$ cat config.mk
export PLATFORM = asap7
export DESIGN_NAME = pisor_8
export DESIGN_NICKNAME = d
export VERILOG_FILES = /design/src/rtl/pisor_pkg.sv /design/src/rtl/pisor_hold.sv /design/src/rtl/pisor_8.sv
export SDC_FILE = /design/constraint.sdc
export NUM_CORES = 1
export LEC_CHECK = 0
export ABC_AREA = 0
export BUFFER_PORTS_ARGS = -buffer_cell BUFx4_ASAP7_75t_R
export CAP_MARGIN = 20
export CORE_MARGIN = 1.5
export CORE_UTILIZATION = 40
export CORNER = TC
export DETAILED_ROUTE_END_ITERATION = 6
export PLACE_DENSITY = 0.56
export RECOVER_POWER = 50
export REMOVE_ABC_BUFFERS = 1
export SYNTH_ARGS = -nofsm -noshare
export SYNTH_HDL_FRONTEND = slang
export SYNTH_HIERARCHICAL = 1
export SYNTH_MINIMUM_KEEP_SIZE = 0
export SYNTH_SLANG_ARGS = --single-unit
$ cat constraint.sdc
# times in ps, capacitances in fF
create_clock -name clk -period 530 [get_ports clk]
set_input_delay 26.5 -clock clk [delete_from_list [all_inputs] [get_ports clk]]
set_output_delay 26.5 -clock clk [all_outputs]
set_load 3 [all_outputs]
$ cat src/rtl/pisor_pkg.sv
// Shared types and defaults for the pisor parallel-in/serial-out transmitter.
package pisor_pkg;

  typedef enum logic {
    IDLE  = 1'b0,
    SHIFT = 1'b1
  } pisor_state_t;

  localparam int PISOR_WIDTH_DEFAULT = 8;

endpackage

$ cat src/rtl/pisor_hold.sv
// One-word holding register between the load handshake and the shifter.
// Set and clear never coincide: set needs it empty, clear needs it full.
module pisor_hold
  import pisor_pkg::*;
#(
  parameter int WIDTH = PISOR_WIDTH_DEFAULT
) (
  input  logic             clk,
  input  logic             reset_n,
  input  logic             i_set,
  input  logic             i_clr,
  input  logic [WIDTH-1:0] i_din,
  output logic [WIDTH-1:0] o_hold_q,
  output logic             o_hold_full
);

  logic [WIDTH-1:0] r_hold_q;
  logic             r_hold_full;

  // Capture an accepted word and track occupancy.
  always_ff @(posedge clk or negedge reset_n) begin
    if (!reset_n) begin
      r_hold_q    <= '0;
      r_hold_full <= 1'b0;
    end else if (i_set) begin
      r_hold_q    <= i_din;
      r_hold_full <= 1'b1;
    end else if (i_clr) begin
      r_hold_full <= 1'b0;
    end
  end

  assign o_hold_q    = r_hold_q;
  assign o_hold_full = r_hold_full;

endmodule

$ cat src/rtl/pisor_8.sv
// Parallel-in, serial-out transmitter: MSB first, one bit per clock,
// with a holding register so a refilled word follows without a gap.
module pisor_8
  import pisor_pkg::*;
#(
  parameter int WIDTH = PISOR_WIDTH_DEFAULT
) (
  input  logic             clk,
  input  logic             reset_n,
  input  logic [WIDTH-1:0] din,
  input  logic             load_valid,
  output logic             load_ready,
  output logic             sout,
  output logic             sout_en,
  output logic             word_done,
  output logic             busy
);

  localparam int            CW       = $clog2(WIDTH);
  localparam logic [CW-1:0] CNT_LAST = CW'(WIDTH - 1);

  pisor_state_t     r_state;
  pisor_state_t     w_state_nxt;
  logic [WIDTH-1:0] r_shreg;
  logic [WIDTH-1:0] w_shreg_nxt;
  logic [CW-1:0]    r_cnt;
  logic [CW-1:0]    w_cnt_nxt;
  logic [WIDTH-1:0] w_hold_q;
  logic             w_hold_full;
  logic             w_accept;
  logic             w_take;
  logic             w_last;

  assign w_accept   = load_valid && !w_hold_full;
  assign load_ready = !w_hold_full;
  assign w_last     = (r_cnt == CNT_LAST);
  assign busy       = (r_state == SHIFT) || w_hold_full;

  pisor_hold #(
    .WIDTH (WIDTH)
  ) u_hold (
    .clk         (clk),
    .reset_n     (reset_n),
    .i_set       (w_accept),
    .i_clr       (w_take),
    .i_din       (din),
    .o_hold_q    (w_hold_q),
    .o_hold_full (w_hold_full)
  );

  // Next-state, shifter/counter update and serial outputs.
  always_comb begin
    w_state_nxt = r_state;
    w_shreg_nxt = r_shreg;
    w_cnt_nxt   = r_cnt;
    w_take      = 1'b0;
    sout        = 1'b0;
    sout_en     = 1'b0;
    word_done   = 1'b0;
    case (r_state)
      IDLE: begin
        if (w_hold_full) begin
          w_take      = 1'b1;
          w_shreg_nxt = w_hold_q;
          w_cnt_nxt   = '0;
          w_state_nxt = SHIFT;
        end else begin
          w_state_nxt = IDLE;
        end
      end
      SHIFT: begin
        sout    = r_shreg[WIDTH-1];
        sout_en = 1'b1;
        if (w_last) begin
          word_done = 1'b1;
          // A word already waiting is chained in with no idle cycle.
          if (w_hold_full) begin
            w_take      = 1'b1;
            w_shreg_nxt = w_hold_q;
            w_cnt_nxt   = '0;
            w_state_nxt = SHIFT;
          end else begin
            w_shreg_nxt = {r_shreg[WIDTH-2:0], 1'b0};
            w_cnt_nxt   = '0;
            w_state_nxt = IDLE;
          end
        end else begin
          w_shreg_nxt = {r_shreg[WIDTH-2:0], 1'b0};
          w_cnt_nxt   = r_cnt + CW'(1);
          w_state_nxt = SHIFT;
        end
      end
      default: begin
        w_state_nxt = IDLE;
        w_shreg_nxt = '0;
        w_cnt_nxt   = '0;
      end
    endcase
  end

  // State, shift register and bit counter; reset drops any partial word.
  always_ff @(posedge clk or negedge reset_n) begin
    if (!reset_n) begin
      r_state <= IDLE;
      r_shreg <= '0;
      r_cnt   <= '0;
    end else begin
      r_state <= w_state_nxt;
      r_shreg <= w_shreg_nxt;
      r_cnt   <= w_cnt_nxt;
    end
  end

endmodule

==> reports/metrics.cfg, run 1 <==
[status]
status = completed

[timing]
max_freq_mhz = 3140
finalHoldViolCount = 0
finalCritPeriodShare_pct = 60.1
setup_tns_ps = 0
rsz0062_at_grt = false
fin_skew_ps = 3.74
setup_viol = 0
worst_pin_slew_ps = 169
max_slew_margin_pct = 47.3
hold-worst-slack_ps = 17.4
slew_viol_final = 0
setup_slack_ps = 212
fin_crit_ps = 318

[layout]
fill_cells = 222
multiInputGateArea_um2 = 6.85
fin_nets = 160
antenna_cells = 0
drive_gt1_share_pct = 45.9
regArea_um2 = 7.96
final_cell_mix = 21 x DFFASRHQNx1, 21 x TIEHIx1, 19 x AND2x2, 16 x INVx1, 15 x BUFx4
layout-area-overhead-vs-synth_pct = 22.1

[global_routing]
track_usage_pct = 4.08
grt_max_degree = 22
globalRouteOverflowTotal = 0
grt_pass1_vias = 940
grt_pass1_wl_um = 453

[setup_path]
cp-start-kind = flop
required_ps = 503
crit_path_start = u_hold/o_hold_full
cpPeakStageDelay_ps = 81
cp_max_fo = 21
criticalPathCategory = flop to output pin
worstSetupEndpointType = output pin
cp_slowest_cell = INVx1
crit_end = busy
r2r.worst_path.cells = 5
crit_path_cell_trace = INVx1, INVx3, NAND2x1, BUFx4
r2r_slack_ps = 242
worst-endpoint-arrival_ps = 292
worst_r2r_startpoint = u_hold/o_hold_full
r2r_end = u_hold/o_hold_q[0]

[floorplan]
die_w_um = 9.39
dieArea_um2 = 88.2
die_h_um = 9.39
boundaryPins = 16
initial_core_util_pct = 41.3
core-area_um2 = 39.6
std_cell_rows = 23

[power]
peakVddDrop_mv = 2.53
p_seq_share_pct = 41.6
pwr-share-clk_pct = 10.1
leakage_uw = 0.0137
internal_power_uw = 135
p_comb_share_pct = 48.3
switchingPower_uw = 81.4
p_per_area_mw_per_mm2 = 10800
switching_share_pct = 37.7

[placed_design]
dp_hpwl_um = 212
post-place-ws_ps = 248
port_buffers = 15
gp_congestion = 0.474

[route]
drt-total-wl_um = 277
ant_nets = 0
vias_per_cell = 5.25
wl_m2_um = 120
drt_pass1_iterations = 3
drc = 0
via_count = 1019
drt_iter0_drc = 30
wl_m3_um = 134
wl_m4_um = 16
wl_per_cell_um = 1.43

[synthesis]
synth_seq_cells = 21
yosysTopAreaCellShare_pct = 48.8
syn_inst = 113
syn_area_um2 = 16.3
synth_cell_type_count = 20
synth_area_leaders = DFFASRHQNx1 49%, AND2x2 10%, AO221x2 6.9%
yosysSeqAreaShare_pct = 48.8
postSynthAreaPerCell_um2 = 0.145
synth-warning-count = 33
yosysTopAreaCell = DFFASRHQNx1

[min_path]
hold_path.class = input port to flop
min_path_cells = 3

[clock_network]
htreeDepth = 1
clockBufferDepth = 2
cts_resized = 0
clock-root-buffer = BUFx2
cts.sinks = 21
cts_buffers = 3
clkSlewWorstSetupHoldPaths_ps = 36
clk_latency_ps = 47
cts_tree = done

[flow_run]
cap_violations = 0

-- metal layers --
layer	up-vias	share of wire (%)	GRT usage (%)
M7	-	0	0
M2	562	43	9.26
M4	11	5.8	1.48
M6	0	0	0
M5	0	2.2	1.25
M3	32	48	7.91
M1	414	-	-
-- timing repair --
item / CTS / global route
setup buffers: 0 / 0
hold buffers: 2 / 0
hold endpoints to repair: 21 / 0
-- flip-flops by register name, summed over array words and instances, names as in the netlist --
register / count
r_shreg: 8
u_hold/o_hold_full: 1
r_cnt: 3
r_state: 1
u_hold/o_hold_q: 8
-- critical path: cells and delay by family, from the launching register on --
kind,cells,cell delay (ps)
buffers and inverters,3,146
DFF,1,70
and+or+nand+nor,1,23
-- worst min path at each step --
stage	endpoint	slack [ps]	start
5_1_grt	u_hold/o_hold_q[0]	13	din[0]
3_3_place_gp	r_shreg[7]	38	reset_n
2_1_floorplan	r_cnt[0]	5	reset_n
3_5_place_dp	r_shreg[7]	38	reset_n
6_report	u_hold/o_hold_q[0]	17	din[0]
4_1_cts	u_hold/o_hold_q[3]	15	din[3]
-- synthesized netlist by cell type --
master	count
INVx1	16
BUFx6f	2
XNOR2x2	1
INVx3	2
NAND2x1	2
AO21x1	2
NOR3x1	1
OR3x1	2
AO21x2	8
OA21x2	9
BUFx3	1
TIEHIx1	2
DFFASRHQNx1	21
INVx2	1
BUFx2	2
AO221x2	7
NOR2x1	9
AO32x1	2
OAI21x1	4
AND2x2	19
-- per-stage QoR --
stage,total power [µW],std cells,utilization [%],area [µm²]
after floorplan,176,127,-,16.6
after global placement,196,188,49.3,19.5
after detailed placement,197,188,49.3,19.5
after CTS,218,194,50.4,19.9
after global routing,225,194,50.4,19.9
final,216,194,50.4,19.9
-- layout make-up --
| cell class | instances | share of cell area (%) |
|---|---|---|
| Inverter | 19 | 4.53 |
| Tap cell | 46 | 6.73 |
| Tie cell | 21 | 4.61 |
| Timing Repair Buffer | 17 | 8.41 |
| Clock buffer | 4 | 1.46 |
| Sequential cell | 21 | 39.9 |
| Multi-Input combinational cell | 66 | 34.4 |
-- power by group through the flow --
stage / Clock, µW / Combinational (µW) / Sequential (µW)
floorplan: 0 / 86.8 / 89.6
global placement: 0 / 104 / 91.5
detailed placement: 0 / 105 / 91.6
CTS: 22.8 / 105 / 90.0
global route: 23.9 / 110 / 91.2
finish: 21.9 / 104 / 89.9
-- logic make-up after synthesis --
group,Yosys count,share of synthesized area [%]
AND/OR/NAND/NOR,33,18.1
AO/OA/AOI/OAI,32,22.9
buffers and inverters,24,8.75
flip-flops,21,48.8
other,2,0.536
XOR/XNOR,1,0.982
(Power assumes the default switching activity.)
==> run 2, diff against run 1 <==
==> constraint.sdc (replaced) <==
# times in ps, capacitances in fF
create_clock -name clk -period 315 [get_ports clk]
set_input_delay 15.75 -clock clk [delete_from_list [all_inputs] [get_ports clk]]
set_output_delay 15.75 -clock clk [all_outputs]
set_load 3 [all_outputs]
==> run 2 against run 1 <==
Compared with the run above: die area did not move; wire length grew 2.5%; clock power up 120%; hold slack lost 12 ps; critical path type unchanged; critical endpoint unchanged; largest power group unchanged; highest routed layer unchanged.
==> reports/metrics.cfg, run 2 (synthesis results as in run 1) <==
[status]
status = completed

[power]
power_uw = 378  ; +75%
peakVddDrop_mv = 3.74  ; +48%
p_per_area_mw_per_mm2 = 18700  ; +73%
leakage_uw = 0.0142  ; +3.9%

[flow_run]
cap_violations = 0  ; unchanged

[clock_network]
cts.sinks = 21  ; unchanged
clockBufferDepth = 2  ; unchanged
clkSlewWorstSetupHoldPaths_ps = 38  ; +2 ps
htreeDepth = 1  ; unchanged
cts_tree = done
clk_latency_ps = 48  ; about the same
cts_buffers = 3  ; unchanged
clock-root-buffer = BUFx2

[setup_path]
r2r_end = r_shreg[1]
worstSetupEndpointType = output pin
required_ps = 299  ; -204 ps
crit_path_cell_trace = INVx1, INVx3, NAND2x1, BUFx4
cp_slowest_cell = DFFASRHQNx1
worst_r2r_startpoint = u_hold/o_hold_full
cp-start-kind = flop
cpPeakStageDelay_ps = 71  ; -10 ps
cp_max_fo = 10  ; -52%
r2r_slack_ps = 70  ; -173 ps
r2r.worst_path.cells = 5  ; unchanged
worst-endpoint-arrival_ps = 238  ; -54 ps
criticalPathCategory = flop to output pin

[route]
drt_iter0_drc = 28  ; -6.7%
via_count = 1054  ; +3.4%
drt_pass1_iterations = 3  ; unchanged
drt-total-wl_um = 284  ; +2.5%
vias_per_cell = 5.38  ; +2.4%
ant_nets = 0  ; unchanged
drc = 0  ; unchanged
wl_per_cell_um = 1.45  ; +1.5%

[placed_design]
dp_hpwl_um = 205  ; -3.3%
post-place-cells = 190  ; +1.1%
port_buffers = 15  ; unchanged
gp_congestion = 0.467  ; -1.5%

[floorplan]
die_h_um = 9.39  ; unchanged
dieArea_um2 = 88.2  ; unchanged
die_w_um = 9.39  ; unchanged
boundaryPins = 16  ; unchanged
initial_core_util_pct = 41.3  ; unchanged
core-area_um2 = 39.6  ; unchanged
std_cell_rows = 23  ; unchanged

[layout]
layout-area-overhead-vs-synth_pct = 24.0
drive_gt1_share_pct = 46.7  ; +0.72 points
final_cell_mix = 21 x DFFASRHQNx1, 21 x TIEHIx1, 19 x AND2x2, 16 x INVx1, 15 x BUFx4
antenna_cells = 0  ; unchanged
fin_nets = 162  ; +1.3%
final_cells = 196  ; +1.0%
fin_util_pct = 51.2  ; +0.77 points

[global_routing]
grt_pass1_wl_um = 472  ; +4.2%
track_usage_pct = 4.28  ; +0.20 points
globalRouteOverflowTotal = 0  ; unchanged
grt_max_degree = 22  ; unchanged
grt_pass1_vias = 1004  ; +6.8%

[timing]
finalHoldViolCount = 0  ; unchanged
finalCritPeriodShare_pct = 80.7
max_slew_margin_pct = 69.6  ; +22 points
rsz0062_at_grt = false
fin_skew_ps = 4.46  ; +0.718 ps
setup_viol = 0  ; unchanged
worst_pin_slew_ps = 97.4  ; -71.2 ps
max_freq_mhz = 3930
fin_crit_ps = 254
slew_viol_final = 0  ; unchanged
setup_tns_ps = 0  ; unchanged

[min_path]
min_path_cells = 3  ; unchanged
hold_path_startpoint = din[1]
hold_path.class = input port to flop
min_to = u_hold/o_hold_q[1]

==> run 2: changes by cell type in the layout (fill, tap and decap cells not counted), sizes merged <==
cell / previous run / this run
BUF: 21 / 23
==> run 2: routing by layer <==
metal	routed length [µm]	track usage (%)	vias up	part of all wire (%)
M7	0	0	-	0
M3	133	8.37	46	47
M2	117	9.25	578	41
M6	0	0	0	0
M1	-	-	418	-
M4	24	1.76	12	8.5
M5	9	1.49	0	3.2
==> run 2: per-stage QoR <==
step | hold WS (ps) | area, µm² | setup slack (ps)
4_1_cts | 3.85 | 20.3 | 58.2
3_5_place_dp | 26.8 | 19.7 | 75.3
3_3_place_gp | 27.0 | 19.7 | 76.8
6_report | 5.09 | 20.3 | 60.9
2_1_floorplan | -5.41 | 16.6 | 49.2
5_1_grt | 1.72 | 20.3 | 46.7
==> run 2: what timing repair did <==
item / 4_1_cts / 5_1_grt
hold endpoints to repair: 21 / 0
setup buffers: 0 / 0
resized for setup: 0 / 0
hold buffers: 2 / 0
==> run 2: area by class of cell <==
type	instances	area, µm²
timing repair buffer	19	1.85
clock buffer	4	0.423
multi-input combinational	66	6.85
fill	228	19.3
inverter	19	0.904
tap	46	1.34
sequential	21	7.96
tie	21	0.919
==> run 2: worst max-delay path by stage <==
stage                             from                  to  slack, ps
detailed placement  u_hold/o_hold_full          r_shreg[0]         75
floorplan           u_hold/o_hold_full  u_hold/o_hold_q[0]         49
CTS                 u_hold/o_hold_full                busy         58
global route        u_hold/o_hold_full                busy         47
global placement    u_hold/o_hold_full          r_shreg[0]         77
finish              u_hold/o_hold_full                busy         61
==> run 2: power breakdown <==
group,switching (µW),internal [µW]
combinational,88.7,94.6
sequential,25.3,121
clock,25.3,23.2
==> run 2: worst max-delay path: cells and delay by family (launching register included) <==
kind,cells,cell delay [ps]
buf+inv,3,99
flops,1,71
simple gates,1,20
==> run 3, diff against run 2 <==
--- a/config.mk
+++ b/config.mk
@@ -5,14 +5,14 @@
 export SDC_FILE = /design/constraint.sdc
 export NUM_CORES = 1
 export LEC_CHECK = 0
-export ABC_AREA = 0
+export ABC_AREA = 1
 export BUFFER_PORTS_ARGS = -buffer_cell BUFx4_ASAP7_75t_R
 export CAP_MARGIN = 20
 export CORE_MARGIN = 1.5
 export CORE_UTILIZATION = 40
 export CORNER = TC
 export DETAILED_ROUTE_END_ITERATION = 6
-export PLACE_DENSITY = 0.56
+export PLACE_DENSITY = 0.58
 export RECOVER_POWER = 50
 export REMOVE_ABC_BUFFERS = 1
 export SYNTH_ARGS = -nofsm -noshare
==> constraint.sdc (replaced) <==
# times in ps, capacitances in fF
create_clock -name clk -period 204 [get_ports clk]
set_input_delay 10.2 -clock clk [delete_from_list [all_inputs] [get_ports clk]]
set_output_delay 10.2 -clock clk [all_outputs]
set_load 3 [all_outputs]
==> run 3 against run 2 <==
Compared with the run above: the flow now finishes with violations (negative setup slack); clock power grew 60%; count of clock-buffer cells in the layout is the same; critical path depth grew 2; power grew 120%; first-iteration DRC count shrank 36%; synthesized cell count grew 23%; sequential power grew 60%; final cell count grew 33%; setup slack lost 69 ps; critical endpoint is now r_shreg[3].
==> reports/metrics.cfg, run 3 <==
[route]
wl_m2_um = 127  ; +8.5%
top_layer = M5
drt-total-wl_um = 334  ; +18%
via_count = 1330  ; +26%
drc = 0  ; unchanged
wl_m3_um = 175  ; +32%
drt_iter0_drc = 18  ; -36%
drt_pass1_iterations = 3  ; unchanged
vias_per_cell = 5.10  ; -5.2%
ant_nets = 0  ; unchanged
wl_m4_um = 19  ; -21%
wl_per_cell_um = 1.28  ; -12%

[synthesis]
synth_area_leaders = DFFASRHQNx1 42%, NAND2x1 11%, AOI21x1 9.3%
synthAdderAreaFrac_pct = 0  ; unchanged
yosys.area_share.simple_pct = 20.2  ; +2.1 points
synth-warning-count = 33  ; unchanged
synth_seq_cells = 21  ; unchanged
synthArstFlopShare_pct = 100  ; unchanged
yosys-top-cells-count = 23 x NAND2x1, 22 x INVx1, 21 x DFFASRHQNx1
synth_cell_type_count = 23  ; +15%
syn_inst = 139  ; +23%
synth_most_common_cell = NAND2x1
yosysTopAreaCell = DFFASRHQNx1
yosysSeqAreaShare_pct = 42.1  ; -6.6 points
synth_compound_area_share_pct = 24.8  ; +2.0 points
syn_area_um2 = 18.9  ; +16%
postSynthAreaPerCell_um2 = 0.136  ; -5.9%
synth-main-ff-cell = DFFASRHQNx1
yosys.area_share.xor_xnor_pct = 0  ; -0.98 points
synth_comb_area_leader = compound AO/OA/AOI/OAI gates
yosysTopAreaCellShare_pct = 42.1  ; -6.6 points

[clock_network]
clk_latency_ps = 50  ; +2 ps
cts.sinks = 21  ; unchanged
clock-root-buffer = BUFx2
clockBufferDepth = 2  ; unchanged
cts_tree = done
htreeDepth = 1  ; unchanged
cts_buffers = 3  ; unchanged
clkSlewWorstSetupHoldPaths_ps = 43  ; +5 ps

[setup_path]
cp-start-kind = flop
cp_slowest_cell = DFFASRHQNx1
path_buf_inv = 2  ; -1
criticalPathCategory = flop to flop
worst-endpoint-arrival_ps = 244  ; +6 ps
critical_path.top_delay_family = flip-flops
cpPeakStageDelay_ps = 75  ; +4 ps
cp_max_fo = 7  ; -3
crit_top_cell = AOI21x1
required_ps = 236  ; -63 ps
worstSetupEndpointType = flop
crit_path_cell_trace = NOR2x2, BUFx3, AOI21x1, BUFx6f, AOI21x1, AOI21x1

[status]
violations = negative setup slack
status = complete, but fails checks

[timing]
setup_slack_ps = -7.98  ; -68.8 ps
rsz0062_at_grt = true
finalHoldViolCount = 0  ; unchanged
setup_viol = 10  ; +10
max_freq_mhz = 4720
fin_skew_ps = 5.92  ; +1.46 ps
max_slew_margin_pct = 70.5  ; +0.89 points
fin_crit_ps = 212
hold-worst-slack_ps = 3.15  ; -1.95 ps
worst_pin_slew_ps = 94.5  ; -2.85 ps
slew_viol_final = 0  ; unchanged
finalCritPeriodShare_pct = 104

[layout]
postLayoutCellArea_um2 = 26.9  ; +33%
final_cells = 261  ; +33%
final_cell_mix = 21 x BUFx2, 21 x DFFASRHQNx1, 21 x TIEHIx1, 20 x INVx1, 19 x NAND2x1
antenna_cells = 0  ; unchanged
fin_nets = 223  ; +38%
layout-area-overhead-vs-synth_pct = 42.2
drive_gt1_share_pct = 40.3  ; -6.4 points

[floorplan]
core-area_um2 = 46.3  ; +17%
die_h_um = 9.87  ; +5.2%
initial_core_util_pct = 40.8  ; -0.45 points
std_cell_rows = 25  ; +8.7%
die_w_um = 9.87  ; +5.2%
dieArea_um2 = 97.5  ; +11%
boundaryPins = 16  ; unchanged

[placed_design]
dp_hpwl_um = 224  ; +9.4%
port_buffers = 15  ; unchanged
post-place-ws_ps = 4.30  ; -71.0 ps
dpl_cell_area_um2 = 22.6  ; +15%
post-place-cells = 224  ; +18%
gp_congestion = 0.478  ; +2.4%

[power]
p_per_area_mw_per_mm2 = 30300  ; +62%
leakage_uw = 0.0226  ; +59%
peakVddDrop_mv = 5.46  ; +46%

[flow_run]
cap_violations = 0  ; unchanged

[global_routing]
grt_pass1_wl_um = 566  ; +20%
track_usage_pct = 4.39  ; +0.11 points
globalRouteOverflowTotal = 0  ; unchanged
grt_max_degree = 22  ; unchanged
grt_pass1_vias = 1275  ; +27%

[min_path]
hold_path.class = input port to asynchronous set/reset pin

[run 3: cell count changes after synthesis, moves of 3 or more]
cell | previous run | this run
NOR2x1 | 9 | 6
OAI21x1 | 4 | 13
AND2x2 | 19 | 1
AO221x2 | 7 | 0
AND3x1 | 0 | 7
NAND2x1 | 2 | 23
INVx1 | 16 | 22
AO21x2 | 8 | 0
AOI21x1 | 0 | 15
[run 3: worst paths after layout]
path / slack (ps) / endpoint / start / cells after the start
max: -8 / r_shreg[3] / r_cnt[1] / 6
min: 3 / r_shreg[1] / reset_n / 3
max reg2reg: -8 / r_shreg[3] / r_cnt[1] / 6
min reg2reg: 54 / u_hold/o_hold_q[2] / u_hold/o_hold_q[2] / 1
max in group asynchronous: 174 / u_hold/o_hold_q[3] / reset_n / 3
min in group clk: 7 / u_hold/o_hold_q[2] / load_valid / 4
[run 3: logic make-up (layout without fill, tap and decap cells)]
| group | Yosys count | after routing |
|---|---|---|
| buf+inv | 33 | 86 |
| simple gates | 41 | 41 |
| flops | 21 | 21 |
| compound gates | 42 | 42 |
| other cells | 2 | 21 |
[run 3: repair_timing]
item / in CTS / in global routing
pin swaps: 3 / 0
hold buffers: 18 / 0
cloned: 0 / 1
endpoints found under the hold margin: 29 / 0
setup buffers: 12 / 2
setup endpoints to repair: 5 / 18
resized for setup: 15 / 11
[run 3: layer usage]
metal,global-route usage [%],up-vias
M1,-,556
M2,9.70,727
M3,8.59,36
M4,1.07,11
M5,2.00,0
M6,0,0
M7,0,-
[run 3: power by group]
group | internal (µW) | switching (µW) | total (µW)
Clock | 35.8 | 41.6 | 77.4
Combinational | 244 | 259 | 502
Sequential | 189 | 45.7 | 235
Total | 469 | 346 | 815
[run 3: layout make-up]
type / count / area (µm²)
inverters: 26 / 1.28
well taps: 50 / 1.46
fillers: 259 / 19.4
repair buffers: 56 / 5.90
tie cells: 21 / 0.919
clock buffers: 4 / 0.423
multi-input cells: 83 / 8.92
flip-flops and latches: 21 / 7.96
[run 3: worst min-delay path, cell delays in order]
cell   delay (ps)
BUFx2          13
BUFx4          21
BUFx2          49
[run 3: stage by stage]
stage,util (%),power (µW),setup TNS [ps]
after detailed placement,48.9,634,0
final,58.0,815,-50.8
after global placement,48.9,629,0
after global routing,58.0,848,-122
after floorplan,-,526,-1500
after CTS,56.2,785,-43.6
